==> src/rtl/axi2apb_pkg.sv <==
// Shared types and payload layout helpers for the axi2apb bridge's PCLK-side logic.
package axi2apb_pkg;

  typedef enum logic [1:0] {
    ST_IDLE   = 2'd0,
    ST_SETUP  = 2'd1,
    ST_ACCESS = 2'd2,
    ST_RESP   = 2'd3
  } apb_state_e;

  localparam logic DIR_WR = 1'b1;
  localparam logic DIR_RD = 1'b0;

  // Request payloads are packed {id, addr[, wdata]} with the id in the MSBs.
  localparam int WREQ_DATA_LSB = 0;
  localparam int RREQ_ADDR_LSB = 0;

  function automatic int wreq_addr_lsb(input int data_w);
    return data_w;
  endfunction

  function automatic int wreq_id_lsb(input int addr_w, input int data_w);
    return addr_w + data_w;
  endfunction

  function automatic int rreq_id_lsb(input int addr_w);
    return addr_w;
  endfunction

endpackage

==> src/rtl/apb_master_sched_rr_arb2.sv <==
// Two-requester round-robin arbiter: on a tie the requester not granted last wins.
module rr_arb2 (
  input  logic clk_i,
  input  logic rst_i,
  input  logic req_wr_i,
  input  logic req_rd_i,
  input  logic upd_i,
  output logic gnt_wr_o,
  output logic gnt_rd_o
);

  // Resets to "read went last" so the write stream wins the first tie.
  logic last_rd_q, last_rd_d;

  assign gnt_wr_o = req_wr_i & (~req_rd_i | last_rd_q);
  assign gnt_rd_o = req_rd_i & (~req_wr_i | ~last_rd_q);

  always_comb begin
    last_rd_d = last_rd_q;
    if (upd_i) last_rd_d = gnt_rd_o;
  end

  always_ff @(posedge clk_i or posedge rst_i) begin
    if (rst_i) last_rd_q <= 1'b1;
    else       last_rd_q <= last_rd_d;
  end

endmodule

==> src/rtl/apb_master_sched.sv <==
// APB-side scheduler: arbitrates write/read commands and runs one APB transfer at a time,
// returning an ID-tagged response for each completed or timed-out transfer.
module apb_master_sched
  import axi2apb_pkg::*;
#(
  parameter int ID_NUM   = 4,
  parameter int ADDR_W   = 12,
  parameter int DATA_W   = 32,
  parameter int WAIT_MAX = 16
) (
  input  logic                           PCLK_i,
  input  logic                           PRESET_i,
  input  logic                           wreq_vld_i,
  output logic                           wreq_rdy_o,
  input  logic [ID_NUM+ADDR_W+DATA_W-1:0] wreq_payload_i,
  input  logic                           rreq_vld_i,
  output logic                           rreq_rdy_o,
  input  logic [ID_NUM+ADDR_W-1:0]        rreq_payload_i,
  output logic                           wrsp_vld_o,
  input  logic                           wrsp_rdy_i,
  output logic [ID_NUM:0]                 wrsp_payload_o,
  output logic                           rrsp_vld_o,
  input  logic                           rrsp_rdy_i,
  output logic [ID_NUM+DATA_W:0]          rrsp_payload_o,
  output logic                           PSEL_o,
  output logic                           PENABLE_o,
  output logic                           PWRITE_o,
  output logic [ADDR_W-1:0]               PADDR_o,
  output logic [DATA_W-1:0]               PWDATA_o,
  input  logic [DATA_W-1:0]               PRDATA_i,
  input  logic                           PREADY_i,
  input  logic                           PSLVERR_i,
  output logic                           timeout_o
);

  localparam int W_ADDR_LSB = wreq_addr_lsb(DATA_W);
  localparam int W_ID_LSB   = wreq_id_lsb(ADDR_W, DATA_W);
  localparam int R_ID_LSB   = rreq_id_lsb(ADDR_W);
  localparam int WAIT_W     = $clog2(WAIT_MAX);
  localparam logic [WAIT_W-1:0] WAIT_LAST = WAIT_W'(WAIT_MAX - 1);

  apb_state_e          state_q, state_d;
  logic [WAIT_W-1:0]   wait_cnt_q, wait_cnt_d;
  logic [ID_NUM-1:0]   id_q, id_d;
  logic [ADDR_W-1:0]   addr_q, addr_d;
  logic [DATA_W-1:0]   wdata_q, wdata_d;
  logic [DATA_W-1:0]   rdata_q, rdata_d;
  logic                dir_q, dir_d;
  logic                err_q, err_d;
  logic                psel_q, psel_d;
  logic                penable_q, penable_d;
  logic                timeout_q, timeout_d;
  logic                gnt_wr, gnt_rd, wr_hs, rd_hs, rsp_hs;

  // Valid/ready: a transfer happens on a rising PCLK edge where vld and rdy are both high;
  // a source keeps vld and payload stable until then, and rdy never waits on anything but vld.
  rr_arb2 u_arb (
    .clk_i    (PCLK_i),
    .rst_i    (PRESET_i),
    .req_wr_i (wreq_vld_i),
    .req_rd_i (rreq_vld_i),
    .upd_i    (wr_hs | rd_hs),
    .gnt_wr_o (gnt_wr),
    .gnt_rd_o (gnt_rd)
  );

  assign wreq_rdy_o = (state_q == ST_IDLE) & gnt_wr;
  assign rreq_rdy_o = (state_q == ST_IDLE) & gnt_rd;
  assign wr_hs      = wreq_vld_i & wreq_rdy_o;
  assign rd_hs      = rreq_vld_i & rreq_rdy_o;
  assign rsp_hs     = (dir_q == DIR_WR) ? wrsp_rdy_i : rrsp_rdy_i;

  always_comb begin
    state_d    = state_q;
    wait_cnt_d = wait_cnt_q;
    id_d       = id_q;
    addr_d     = addr_q;
    wdata_d    = wdata_q;
    rdata_d    = rdata_q;
    dir_d      = dir_q;
    err_d      = err_q;
    timeout_d  = 1'b0;
    case (state_q)
      ST_IDLE: begin
        if (wr_hs) begin
          id_d       = wreq_payload_i[W_ID_LSB +: ID_NUM];
          addr_d     = wreq_payload_i[W_ADDR_LSB +: ADDR_W];
          wdata_d    = wreq_payload_i[WREQ_DATA_LSB +: DATA_W];
          dir_d      = DIR_WR;
          rdata_d    = '0;
          err_d      = 1'b0;
          wait_cnt_d = '0;
          state_d    = ST_SETUP;
        end else if (rd_hs) begin
          id_d       = rreq_payload_i[R_ID_LSB +: ID_NUM];
          addr_d     = rreq_payload_i[RREQ_ADDR_LSB +: ADDR_W];
          wdata_d    = '0;
          dir_d      = DIR_RD;
          rdata_d    = '0;
          err_d      = 1'b0;
          wait_cnt_d = '0;
          state_d    = ST_SETUP;
        end
      end
      ST_SETUP: state_d = ST_ACCESS;
      ST_ACCESS: begin
        if (PREADY_i) begin
          err_d   = PSLVERR_i;
          if (dir_q == DIR_RD) rdata_d = PRDATA_i;
          state_d = ST_RESP;
        end else if (wait_cnt_q == WAIT_LAST) begin
          // Slave stalled for WAIT_MAX cycles: complete with an error instead of hanging the bus.
          err_d     = 1'b1;
          rdata_d   = '0;
          timeout_d = 1'b1;
          state_d   = ST_RESP;
        end else begin
          wait_cnt_d = wait_cnt_q + WAIT_W'(1);
        end
      end
      ST_RESP: if (rsp_hs) state_d = ST_IDLE;
      default: state_d = ST_IDLE;
    endcase
    psel_d    = (state_d == ST_SETUP) || (state_d == ST_ACCESS);
    penable_d = (state_d == ST_ACCESS);
  end

  always_ff @(posedge PCLK_i or posedge PRESET_i) begin
    if (PRESET_i) begin
      state_q    <= ST_IDLE;
      wait_cnt_q <= '0;
      id_q       <= '0;
      addr_q     <= '0;
      wdata_q    <= '0;
      rdata_q    <= '0;
      dir_q      <= DIR_RD;
      err_q      <= 1'b0;
      psel_q     <= 1'b0;
      penable_q  <= 1'b0;
      timeout_q  <= 1'b0;
    end else begin
      state_q    <= state_d;
      wait_cnt_q <= wait_cnt_d;
      id_q       <= id_d;
      addr_q     <= addr_d;
      wdata_q    <= wdata_d;
      rdata_q    <= rdata_d;
      dir_q      <= dir_d;
      err_q      <= err_d;
      psel_q     <= psel_d;
      penable_q  <= penable_d;
      timeout_q  <= timeout_d;
    end
  end

  assign PSEL_o         = psel_q;
  assign PENABLE_o      = penable_q;
  assign PWRITE_o       = dir_q;
  assign PADDR_o        = addr_q;
  assign PWDATA_o       = wdata_q;
  assign timeout_o      = timeout_q;
  assign wrsp_vld_o     = (state_q == ST_RESP) && (dir_q == DIR_WR);
  assign rrsp_vld_o     = (state_q == ST_RESP) && (dir_q == DIR_RD);
  assign wrsp_payload_o = {id_q, err_q};
  assign rrsp_payload_o = {id_q, rdata_q, err_q};

endmodule
==> config.mk <==
export PLATFORM = ihp-sg13g2
export DESIGN_NAME = apb_master_sched
export DESIGN_NICKNAME = d
export VERILOG_FILES = /design/src/rtl/axi2apb_pkg.sv /design/src/rtl/apb_master_sched_rr_arb2.sv /design/src/rtl/apb_master_sched.sv
export SDC_FILE = /design/constraint.sdc
export NUM_CORES = 1
export LEC_CHECK = 0
export ABC_AREA = 0
export BUFFER_PORTS_ARGS = -buffer_cell sg13g2_buf_2
export CAP_MARGIN = 10
export CORE_ASPECT_RATIO = 1.25
export CORE_MARGIN = 20
export CORE_UTILIZATION = 45
export DETAILED_ROUTE_END_ITERATION = 8
export PLACE_DENSITY = 0.74
export SLEW_MARGIN = 40
export SYNTH_ARGS = -nofsm -noshare
export SYNTH_HDL_FRONTEND = slang
export SYNTH_HIERARCHICAL = 1
export SYNTH_SLANG_ARGS = --single-unit
==> constraint.sdc <==
create_clock -name PCLK_i -period 1.9 [get_ports PCLK_i]
set_clock_uncertainty 0.1 [all_clocks]
set_input_delay 0.095 -clock PCLK_i [delete_from_list [all_inputs] [get_ports PCLK_i]]
set_output_delay 0.095 -clock PCLK_i [all_outputs]
set_load 0.01 [all_outputs]
# Word-level counts from Yosys, hierarchy flattened
# Index checks and enable logic that the tools add are counted.
totals:
  wordCells: 79
  ff_bits: 92
  out_inout_bits: 94
classes:
  eq_ne: 11
  bitwise_logic: 13
  reduce_logical: 10
  n_addsub: 1
  n_mux: 32
ops:
  columns: ["op", "n"]
  rows:
  - ["two-way mux 32 bit", 6]
  - ["one-hot mux 32 bit (2 select lines)", 1]
  - ["two-way mux 12 bit", 2]
  - ["two-way mux 4 bit", 6]
  - ["two-way mux 2 bit", 5]
  - ["two-way mux 1 bit", 9]
  - ["!= test 3 bit (second input constant)", 3]
  - ["one-hot mux 2 bit (4 select lines)", 1]
  - ["one-hot mux 4 bit (2 select lines)", 1]
  - ["AND reduction 4 bit", 2]
  - ["bitwise AND 1 bit", 6]
  - ["equality test 2 bit (second input constant)", 3]
  - ["adder 4 x 1 -> 4 bit (second input constant)", 1]
  - ["equality test 2 x 1 -> 1 bit (second input constant)", 2]
  - ["equality test 4 bit (second input constant)", 1]
  - ["!= test 2 bit (second input constant)", 2]
  - ["NOT 1 bit", 4]
  - ["nonzero test 2 bit", 2]
  - ["OR 1 bit", 3]
  - ["AND reduction 3 bit", 1]
  - ["logical AND 1 bit", 2]
  - ["logical NOT 2 bit", 1]
  - ["one-hot mux 1 bit (2 select lines)", 1]
  - ["AND reduction 2 bit", 1]
  - ["logical OR 1 bit", 1]

# Logic depth before layout (Yosys ltp)
# Gate-level depths: netlist of run 1.
logic_depth:
  word_depth: 10
  ltp_mapped: 10

# By module
# Netlist of run 1, hierarchy kept.
by_module_without_submodules:
  columns: ["mod", "area_per_inst_um2", "cells_each", "n_inst"]
  rows:
  - ["apb_master_sched", 7979.6, 450, 1]
  - ["rr_arb2", 112.5, 9, 1]

# Least setup slack after synthesis of run 1
# No wires, ideal clock.
synth_timing:
  path_kind: "flip-flop to flip-flop"
  startpoint: "register u_arb.last_rd_q"
  endpoint: "register u_arb.last_rd_q"
  synth_period_minus_slack_ns: 1.226
  t_arrival_ns: 1.004
  required_time_ns: 1.678
  path_stages_with_launch: 11
  path_buffers: 3
  setup_slack_ns: 0.674
  cell_sequence: "dfrbpq_1 nand2b_1 and2_1 a22oi_1 nand2b_2 buf_8 buf_16 buf_2 inv_1 and2_1 a21oi_1"
synth_via:
  elab_chain_len: 6
synth_lines:
  columns: ["element", "line_no", "source"]
  rows:
  - ["start: declaration", "apb_master_sched_rr_arb2.sv:13", "logic last_rd_q, last_rd_d;"]
  - ["start signal: assignment", "apb_master_sched_rr_arb2.sv:25", "else last_rd_q <= last_rd_d;"]
  - ["NOT 1 bit *", "apb_master_sched_rr_arb2.sv:16", "assign gnt_rd_o = req_rd_i & (~req_wr_i | ~last_rd_q);"]
  - ["OR 1 bit *", "apb_master_sched_rr_arb2.sv:16", null]
  - ["bitwise AND 1 bit *", "apb_master_sched_rr_arb2.sv:16", null]
  - ["via gnt_rd", "apb_master_sched.sv:53", "logic gnt_wr, gnt_rd, wr_hs, rd_hs, rsp_hs;"]
  - ["bitwise AND 1 bit", "apb_master_sched.sv:68", "assign rreq_rdy_o = (state_q == ST_IDLE) & gnt_rd;"]
  - ["bitwise AND 1 bit", "apb_master_sched.sv:70", "assign rd_hs = rreq_vld_i & rreq_rdy_o;"]
  - ["OR 1 bit", "apb_master_sched.sv:62", ".upd_i (wr_hs | rd_hs),"]
# Mark *: on every way through the listed nets, which the timed path passes. The rest lies on a longest branch.
# A chain may end at the register's enable or synchronous reset.

# Worst setup path after layout of run 1
layout_timing:
  startpoint: "input port wreq_vld_i"
  endpoint: "register id_q[0]"
layout_lines:
  columns: ["element", "line_no", "source"]
  rows:
  - ["start: declaration", "apb_master_sched.sv:13", "input logic wreq_vld_i,"]
  - ["bitwise AND 1 bit *", "apb_master_sched_rr_arb2.sv:15", "assign gnt_wr_o = req_wr_i & (~req_rd_i | last_rd_q);"]
  - ["via gnt_wr", "apb_master_sched.sv:53", null]
  - ["bitwise AND 1 bit *", "apb_master_sched.sv:67", "assign wreq_rdy_o = (state_q == ST_IDLE) & gnt_wr;"]
  - ["bitwise AND 1 bit *", "apb_master_sched.sv:69", "assign wr_hs = wreq_vld_i & wreq_rdy_o;"]
  - ["nonzero test 2 bit (no source line)", null, null]
  - ["AND reduction 2 bit (no source line)", null, null]
  - ["end signal: assignment", "apb_master_sched.sv:144", "id_q <= id_d;"]
  - ["end: declaration", "apb_master_sched.sv:44", "logic [ID_NUM-1:0] id_q, id_d;"]
# Marked as above.

==> flow_summary.ini, run 1 <==
[critical_path]
crit_required_ns = 1.97
critPathMaxStageDelay_ns = 0.43
rr_worst_depth = 9
slowest_stage = dlygate4sd3_1
r2r_end = id_q[0]
cp_max_fo = 8
critPathCaptureType = register
worstPathArrival_ns = 1.91
worstPathCellList = dlygate4sd3_1, buf_2, inv_1, a21oi_1, a22oi_1, nand2b_2, buf_2, buf_1, a21oi_1, a22oi_1, dlygate4sd3_1
r2r_start = u_arb/last_rd_q
path_class = in2reg
worst_setup_path_start_kind = input port
r2r_slack_ns = 0.09

[sta]
setup_viol = 0
worstMarginPinSlew_ns = 0.360
drv_fanout = 1
finalHoldViolCount = 0
finalCritPeriodShare_pct = 97.1
slew_headroom_pct = 85.6
max_freq_ghz = 0.542
drv_slew = 0
rsz0062_at_grt = no
fin_crit_ns = 1.84
tns_ns = 0

[pwr]
pwr-share-comb_pct = 29.5
p_clk_share_pct = 21.7
leakagePower_uw = 0.446
powerDensity_nw_per_um2 = 707
seq_power_share_pct = 48.8
p_int_uw = 6260
sw_frac_of_total_pct = 26.8
switching_power_uw = 2290
peakVddDrop_v = 0.00975

[placement]
portBuffers = 197
gp_congestion = 0.603
dpl.hpwl_um = 16400

[run]
drv_cap = 0

[global_route]
grt_overflow = 0
grt_use_total_pct = 10.8
grt_pass1_vias = 4905
grt_antenna_before_repair = 0
grt_first_pass_wirelength_um = 36800
grt_max_degree = 17

[floorplanning]
initial_utilization_pct = 47.1
die_h_um = 190
n_tap_cell = 0
dieArea_um2 = 30400
core_area_um2 = 17200
rows = 38
ios = 198
fp.dieW_um = 160

[synthesis]
syn_area_um2 = 8090
syn_inst = 459
synthDistinctLibCells = 30
synth_top_area_cell = dfrbpq_1
ys_ff_latch = 92
ys_seq_area_share_pct = 55.7
ys.flop_type = dfrbpq_1
synthTopCellsByArea = dfrbpq_1 (56%), nand3_1 (7.4%), a22oi_1 (6.8%)
yosysTopAreaCellShare_pct = 55.7
syn_avg_cell_area_um2 = 17.6
syn-num-nets = 563
yosysWarnings = 4

[outcome]
violations = max-fanout violations
status = complete, but fails checks

[hold_path]
worstHoldPathCells = 3
holdCritPathClass = in2reg
min_from = rreq_vld_i
min_to = PSEL_o

[routing]
drc = 0
wire_per_inst_um = 30.5
drt_iter0_drc = 320
antenna_left = 0
dr.pass1.iters = 5
vias = 4896
totalWireLength_um = 24500
vias_per_cell = 6.09

[clock_tree]
htreeDepth = 4
cts_made_buffers = 17
cts_root_buf = buf_8
max-clock-path-buffers = 2
clock-sinks = 92
cts.clk_slew.worst_paths_ns = 0.03
clk_latency_ns = 0.30
cts_tree = built

[cells_and_area]
final_common_cell = buf_2
drive_gt1_share_pct = 28.4
layout_common_cells = buf_2 (198), dlygate4sd3_1 (103), dfrbpq_1 (92), buf_1 (67), nand3_1 (66)
fin_util_pct = 70.5
fin_nets = 906
syn2layout_area_growth_pct = 49.5
antenna_cells = 0
[through the flow]
step	instance area (um^2)	total power [uW]	worst slack [ns]	instances	hold slack [ns]
after global placement	9630	6190	0.484	678	0.163
after detailed placement	9630	6270	0.447	678	0.170
after CTS	12100	8450	0.0723	802	0.0222
after floorplan	8100	5350	0.674	459	0.0509
after global routing	12100	8920	0.0100	804	0.0266
final	12100	8550	0.0550	804	0.0305
[worst max-delay path, delay by kind of cell]
kind / cells / cell delay, ns
and+or+nand+nor: 1 / 0.15
buffers and inverters: 6 / 1.20
AOI/OAI and AO/OA: 4 / 0.47
[worst max path at each step]
stage	cells past startpoint	slack, ns	startpoint	end
finish	11	0.06	wreq_vld_i	id_q[0]
global route	11	0.01	wreq_vld_i	id_q[0]
CTS	11	0.07	wreq_vld_i	id_q[1]
detailed placement	6	0.45	state_q[1]	rdata_q[8]
global placement	8	0.48	u_arb/last_rd_q	rdata_q[8]
floorplan	10	0.67	u_arb/last_rd_q	u_arb/last_rd_q
[cells by family after synthesis]
family                 Yosys count  share of synthesized area [%]
DFF                             92                           55.7
AOI/OAI and AO/OA               84                           11.1
buffers and inverters          102                           12.9
muxes                            1                          0.224
and+or+nand+nor                180                           20.0
[timing repair]
item,4_1_cts,5_1_grt
gates resized for setup,0,1
endpoints found under the hold margin,90,0
setup buffers,0,2
endpoints found under the setup margin,0,8
hold buffers,103,0
[synth_stat cells (all sizes together) (5+ instances only)]
cell    number
o21ai       11
and2         8
buf         44
nand3       66
nand2       52
nand4       32
dfrbpq      92
a21oi       20
nor2         8
nor2b        5
a22oi       51
inv         58
[flip-flops by register name, indices dropped and copies added, names as in the netlist]
register,cells
PWDATA_o,32
rdata_q,32
PADDR_o,12
id_q,4
wait_cnt_q,4
state_q,2
PENABLE_o,1
PSEL_o,1
PWRITE_o,1
err_q,1
timeout_o,1
u_arb/last_rd_q,1
[layer usage]
metal | wire length [um] | GRT usage [%] | part of all wire [%] | vias to the layer above
Metal1 | - | - | - | 2349
Metal2 | 12600 | 27.7 | 51 | 2331
Metal3 | 10800 | 16.3 | 44 | 214
Metal4 | 1120 | 0.670 | 4.6 | 2
Metal5 | 8 | 0 | 0.033 | -
[layout make-up]
type	count	area, um^2
clock buffer	17	749
clock inverter	4	21.8
fill	702	5070
inverter	58	318
multi-input combinational	265	2540
sequential	92	4510
timing repair buffer	368	3960
[power by group through the flow]
stage,clock network [uW],logic [uW],registers [uW]
finish,1860,2520,4170
detailed placement,0,2110,4160
global route,1950,2740,4230
floorplan,0,1130,4210
global placement,0,2060,4130
CTS,1870,2440,4140
Note: power is estimated with default switching activity, not from simulation.
==> run 2: changes to the inputs <==
==> constraint.sdc (replaced) <==
create_clock -name PCLK_i -period 1.9 [get_ports PCLK_i]
set_clock_uncertainty 0.1 [all_clocks]
set_input_delay 0.19 -clock PCLK_i [delete_from_list [all_inputs] [get_ports PCLK_i]]
set_output_delay 0.19 -clock PCLK_i [all_outputs]
set_load 0.01 [all_outputs]
==> run 2 against run 1 <==
  * The run still ends with max-fanout violations unresolved
  * Maximum frequency up 4.1%
  * Clock-buffer cell count unchanged
  * Sequential power hardly changed
  * First-iteration DRC count increased by 17%
  * Register-to-register slack better by 0.04 ns
  * Critical path type is now reg2reg
  * Largest cell class unchanged
==> flow_summary.ini, run 2 (synthesized netlist as in run 1, its figures left out) <==
[outcome]
status = complete, but fails checks
violations = max-fanout violations

[cells_and_area]
drive_gt1_share_pct = 29.5
antenna_cells = 0
syn2layout_area_growth_pct = 46.9
fin_nets = 893
final_common_cell = buf_2
nFillCells = 719
layout_common_cells = buf_2 (203), dfrbpq_1 (92), dlygate4sd3_1 (89), nand3_1 (66), buf_1 (63)
final_area_um2 = 11900

[hold_path]
worstHoldPathCells = 3
holdCritPathClass = in2reg

[pwr]
powerDensity_nw_per_um2 = 708
peakVddDrop_v = 0.0159
leakagePower_uw = 0.451
power_uw = 8420

[sta]
tns_ns = 0
finalHoldViolCount = 0
max_freq_ghz = 0.564
finalCritPeriodShare_pct = 93.2
slew_headroom_pct = 86.3
drv_fanout = 1
fin_crit_ns = 1.77
worstMarginPinSlew_ns = 0.343
rsz0062_at_grt = no
drv_slew = 0
setup_viol = 0

[global_route]
grt_overflow = 0
grt_first_pass_wirelength_um = 35400
grt_antenna_before_repair = 0
grt_use_total_pct = 10.3
grt_pass1_vias = 4754
grt_max_degree = 17

[critical_path]
cp_max_fo = 8
critPathMaxStageDelay_ns = 0.41
rr_worst_depth = 6
worst_setup_path_start_kind = register
path_class = reg2reg
slowest_stage = dlygate4sd3_1
worstPathArrival_ns = 1.84
critPathCaptureType = register
worstPathCellList = nor2_2, nand3_1, buf_1, nand2_1, a22oi_1, dlygate4sd3_1
crit_required_ns = 1.97

[routing]
dr.pass1.iters = 4
drt_iter0_drc = 374
totalWireLength_um = 23300
vias = 4740
vias_per_cell = 5.99
drc = 0
antenna_left = 0
wire_per_inst_um = 29.5

[floorplanning]
ios = 198
initial_utilization_pct = 47.1
fp.dieW_um = 160
rows = 38
dieArea_um2 = 30400
die_h_um = 190
core_area_um2 = 17200
n_tap_cell = 0

[clock_tree]
cts_tree = built
max-clock-path-buffers = 2
cts_root_buf = buf_8
clk_latency_ns = 0.29
clock-sinks = 92
htreeDepth = 4
cts_made_buffers = 17
cts.clk_slew.worst_paths_ns = 0.03

[placement]
dpl_cell_area_um2 = 9650
dpl.hpwl_um = 16200
gp_congestion = 0.604
portBuffers = 197

[run]
drv_cap = 0
==> run 2: where the power goes <==
group	switching [uW]	internal, uW	total (uW)
sequential	385	3770	4160
clock	583	1260	1850
combinational	1280	1140	2410
==> run 2: metal layers <==
layer,vias up,wire length [um],track usage [%]
Metal1,2318,-,-
Metal5,-,38,0
Metal2,2243,11700,25.9
Metal4,2,895,0.342
Metal3,177,10700,16.1
==> run 2: timing repair <==
item                                    4_1_cts  5_1_grt
hold buffers                                 89        0
endpoints found under the setup margin        0        6
endpoints found under the hold margin        79        0
setup buffers                                 0        2
gates resized for setup                       0        1
==> run 2: path summary, 6_finish.rpt <==
kind	from	end	slack, ns
max	state_q[0]	PADDR_o[8]	0.13
min	PRDATA_i[29]	rdata_q[29]	0.01
max reg2reg	state_q[0]	PADDR_o[8]	0.13
min reg2reg	wait_cnt_q[3]	wait_cnt_q[3]	0.21
max in group asynchronous	PRESET_i	rdata_q[20]	0.71
min in group asynchronous	PRESET_i	u_arb/last_rd_q	0.38
==> run 2: layout make-up <==
type                       instances  area, um^2  area share (%)
clock buffer                      17         749            6.30
clock inverter                     4        21.8           0.183
inverter                          58         318            2.67
multi-input combinational        265        2540            21.4
sequential                        92        4510            37.9
timing repair buffer             355        3750            31.6
==> run 2: stage by stage <==
stage	util (%)	setup WS [ns]	cells	hold WS [ns]
after CTS	69.2	0.110	789	0.00155
after global routing	69.2	0.0259	791	0.0123
final	69.2	0.128	791	0.00982
after detailed placement	56.2	0.386	679	0.188
after floorplan	-	0.608	459	0.146
after global placement	56.2	0.450	679	0.184
==> run 2: critical path: cells and delay by family, from the launching register on <==
family | cells | cell delay, ns
flip-flops | 1 | 0.25
AO/OA/AOI/OAI | 1 | 0.07
buffers and inverters | 2 | 0.64
AND/OR/NAND/NOR | 3 | 0.60
==> run 3: changes to the inputs <==
--- a/config.mk
+++ b/config.mk
@@ -6,13 +6,14 @@
 export NUM_CORES = 1
 export LEC_CHECK = 0
 export ABC_AREA = 0
-export BUFFER_PORTS_ARGS = -buffer_cell sg13g2_buf_2
 export CAP_MARGIN = 10
 export CORE_ASPECT_RATIO = 1.25
 export CORE_MARGIN = 20
-export CORE_UTILIZATION = 45
+export CORE_UTILIZATION = 56
 export DETAILED_ROUTE_END_ITERATION = 8
+export DONT_BUFFER_PORTS = 1
 export PLACE_DENSITY = 0.74
+export SETUP_SLACK_MARGIN = 0.02
 export SLEW_MARGIN = 40
 export SYNTH_ARGS = -nofsm -noshare
 export SYNTH_HDL_FRONTEND = slang
==> run 3 against run 2 <==
  * The run still ends with max-fanout violations unresolved
  * Maximum frequency fell by 1.4%
  * Non-clock buffer count fell by 178
  * Largest cell class unchanged
  * Register-to-register slack got worse by 0.03 ns
  * Critical path type unchanged
==> flow_summary.ini, run 3 (synthesized netlist as in run 1, its figures left out) <==
[cells_and_area]
final_common_cell = dlygate4sd3_1
antenna_cells = 0
syn2layout_area_growth_pct = 23.8
nFillCells = 544
drive_gt1_share_pct = 6.53
layout_common_cells = dlygate4sd3_1 (103), dfrbpq_1 (92), nand3_1 (66), buf_1 (65), inv_1 (61)
register_area_um2 = 4510
multi_input_area_um2 = 2540
fin_nets = 715

[floorplanning]
core_area_um2 = 13800
ios = 198
n_tap_cell = 0
die_h_um = 174
rows = 34
fp.dieW_um = 148
dieArea_um2 = 25700
initial_utilization_pct = 58.8

[global_route]
grt_use_total_pct = 10.8
grt_pass1_vias = 3977
grt_overflow = 0
grt_max_degree = 17
grt_antenna_before_repair = 0
grt_first_pass_wirelength_um = 30700

[sta]
finalCritPeriodShare_pct = 94.6
fin_crit_ns = 1.80
drv_fanout = 1
finalHoldViolCount = 0
drv_slew = 0
setup_viol = 0
worstMarginPinSlew_ns = 0.383
tns_ns = 0
max_freq_ghz = 0.556
slew_headroom_pct = 84.7
rsz0062_at_grt = no

[critical_path]
crit_buf_inv = 3
worst_setup_path_start_kind = register
worstPathCellList = nor2_2, and3_2, buf_2, buf_1, a21oi_1, a22oi_1, dlygate4sd3_1
r2r_start = state_q[1]
worstPathArrival_ns = 1.91
critPathMaxStageDelay_ns = 0.40
r2r_end = id_q[2]
rr_worst_depth = 7
critPathCaptureType = register
cp-startpoint = state_q[1]
crit_required_ns = 2.02
cp_max_fo = 8
slowest_stage = dlygate4sd3_1
path_class = reg2reg
r2r_slack_ns = 0.10
cp_top_family = buffers and inverters

[routing]
totalWireLength_um = 20800
drc = 0
wire_per_inst_um = 34.0
vias = 4122
drt_iter0_drc = 262
dr.pass1.iters = 4
vias_per_cell = 6.72
antenna_left = 0

[pwr]
powerDensity_nw_per_um2 = 719
leakagePower_uw = 0.326
power_uw = 7200
peakVddDrop_v = 0.00954

[hold_path]
holdCritPathClass = in2reg
worstHoldPathCells = 4
min_from = PREADY_i
min_to = rdata_q[15]

[placement]
dpl.hpwl_um = 14500
gp_congestion = 0.600
portBuffers = 0

[clock_tree]
cts.clk_slew.worst_paths_ns = 0.04
clock-sinks = 92
cts_tree = built
max-clock-path-buffers = 2
htreeDepth = 4
cts_root_buf = buf_4
cts_made_buffers = 17
clk_latency_ns = 0.33

[outcome]
violations = max-fanout violations
status = complete, but fails checks

[run]
drv_cap = 0
[run 3: through the flow]
stage	instance area, um^2	setup WS [ns]	utilization (%)	instances	hold WS [ns]
floorplan	8100	0.608	-	459	0.146
finish	10000	0.103	72.8	613	0.0387
CTS	9970	0.0732	72.5	607	0.0111
global route	10000	0.0143	72.8	613	0.0353
global placement	7870	0.437	57.2	483	0.161
detailed placement	7870	0.405	57.2	483	0.163
[run 3: worst max path at each step]
stage | end | slack [ns] | cells past startpoint
floorplan | PADDR_o[0] | 0.61 | 1
detailed placement | rdata_q[4] | 0.41 | 8
finish | id_q[2] | 0.10 | 7
CTS | PADDR_o[7] | 0.07 | 9
global route | id_q[2] | 0.01 | 7
global placement | rdata_q[4] | 0.44 | 8
[run 3: layout make-up]
cell class,instances,area share (%)
clock buffers,17,3.91
clock inverters,4,0.217
inverters,58,3.17
multi-input cells,265,25.4
flip-flops and latches,92,45.0
repair buffers,177,22.4
[run 3: metal layers]
layer,track usage [%],wire [um],up-vias
Metal5,0,16,-
Metal2,28.3,10800,1977
Metal4,0,871,2
Metal3,16.2,9170,178
Metal1,-,-,1965
[run 3: report_power, final]
group          internal [uW]  switching [uW]  total [uW]
registers               3770             679        4450
logic                    797             827        1620
clock network            641             485        1130
[run 3: worst reg2reg max path, stage delays in order, from the launching register on]
cell and delay, ns:
dfrbpq_1 0.24, nor2_2 0.16, and3_2 0.24, buf_2 0.14, buf_1 0.18, a21oi_1 0.12, a22oi_1 0.11, dlygate4sd3_1 0.40
[run 3: what timing repair did]
item                                    4_1_cts  5_1_grt
endpoints found under the hold margin        92        0
endpoints found under the setup margin        0       13
setup buffers                                 0        6
hold buffers                                103        0
gates resized for setup                       0        5
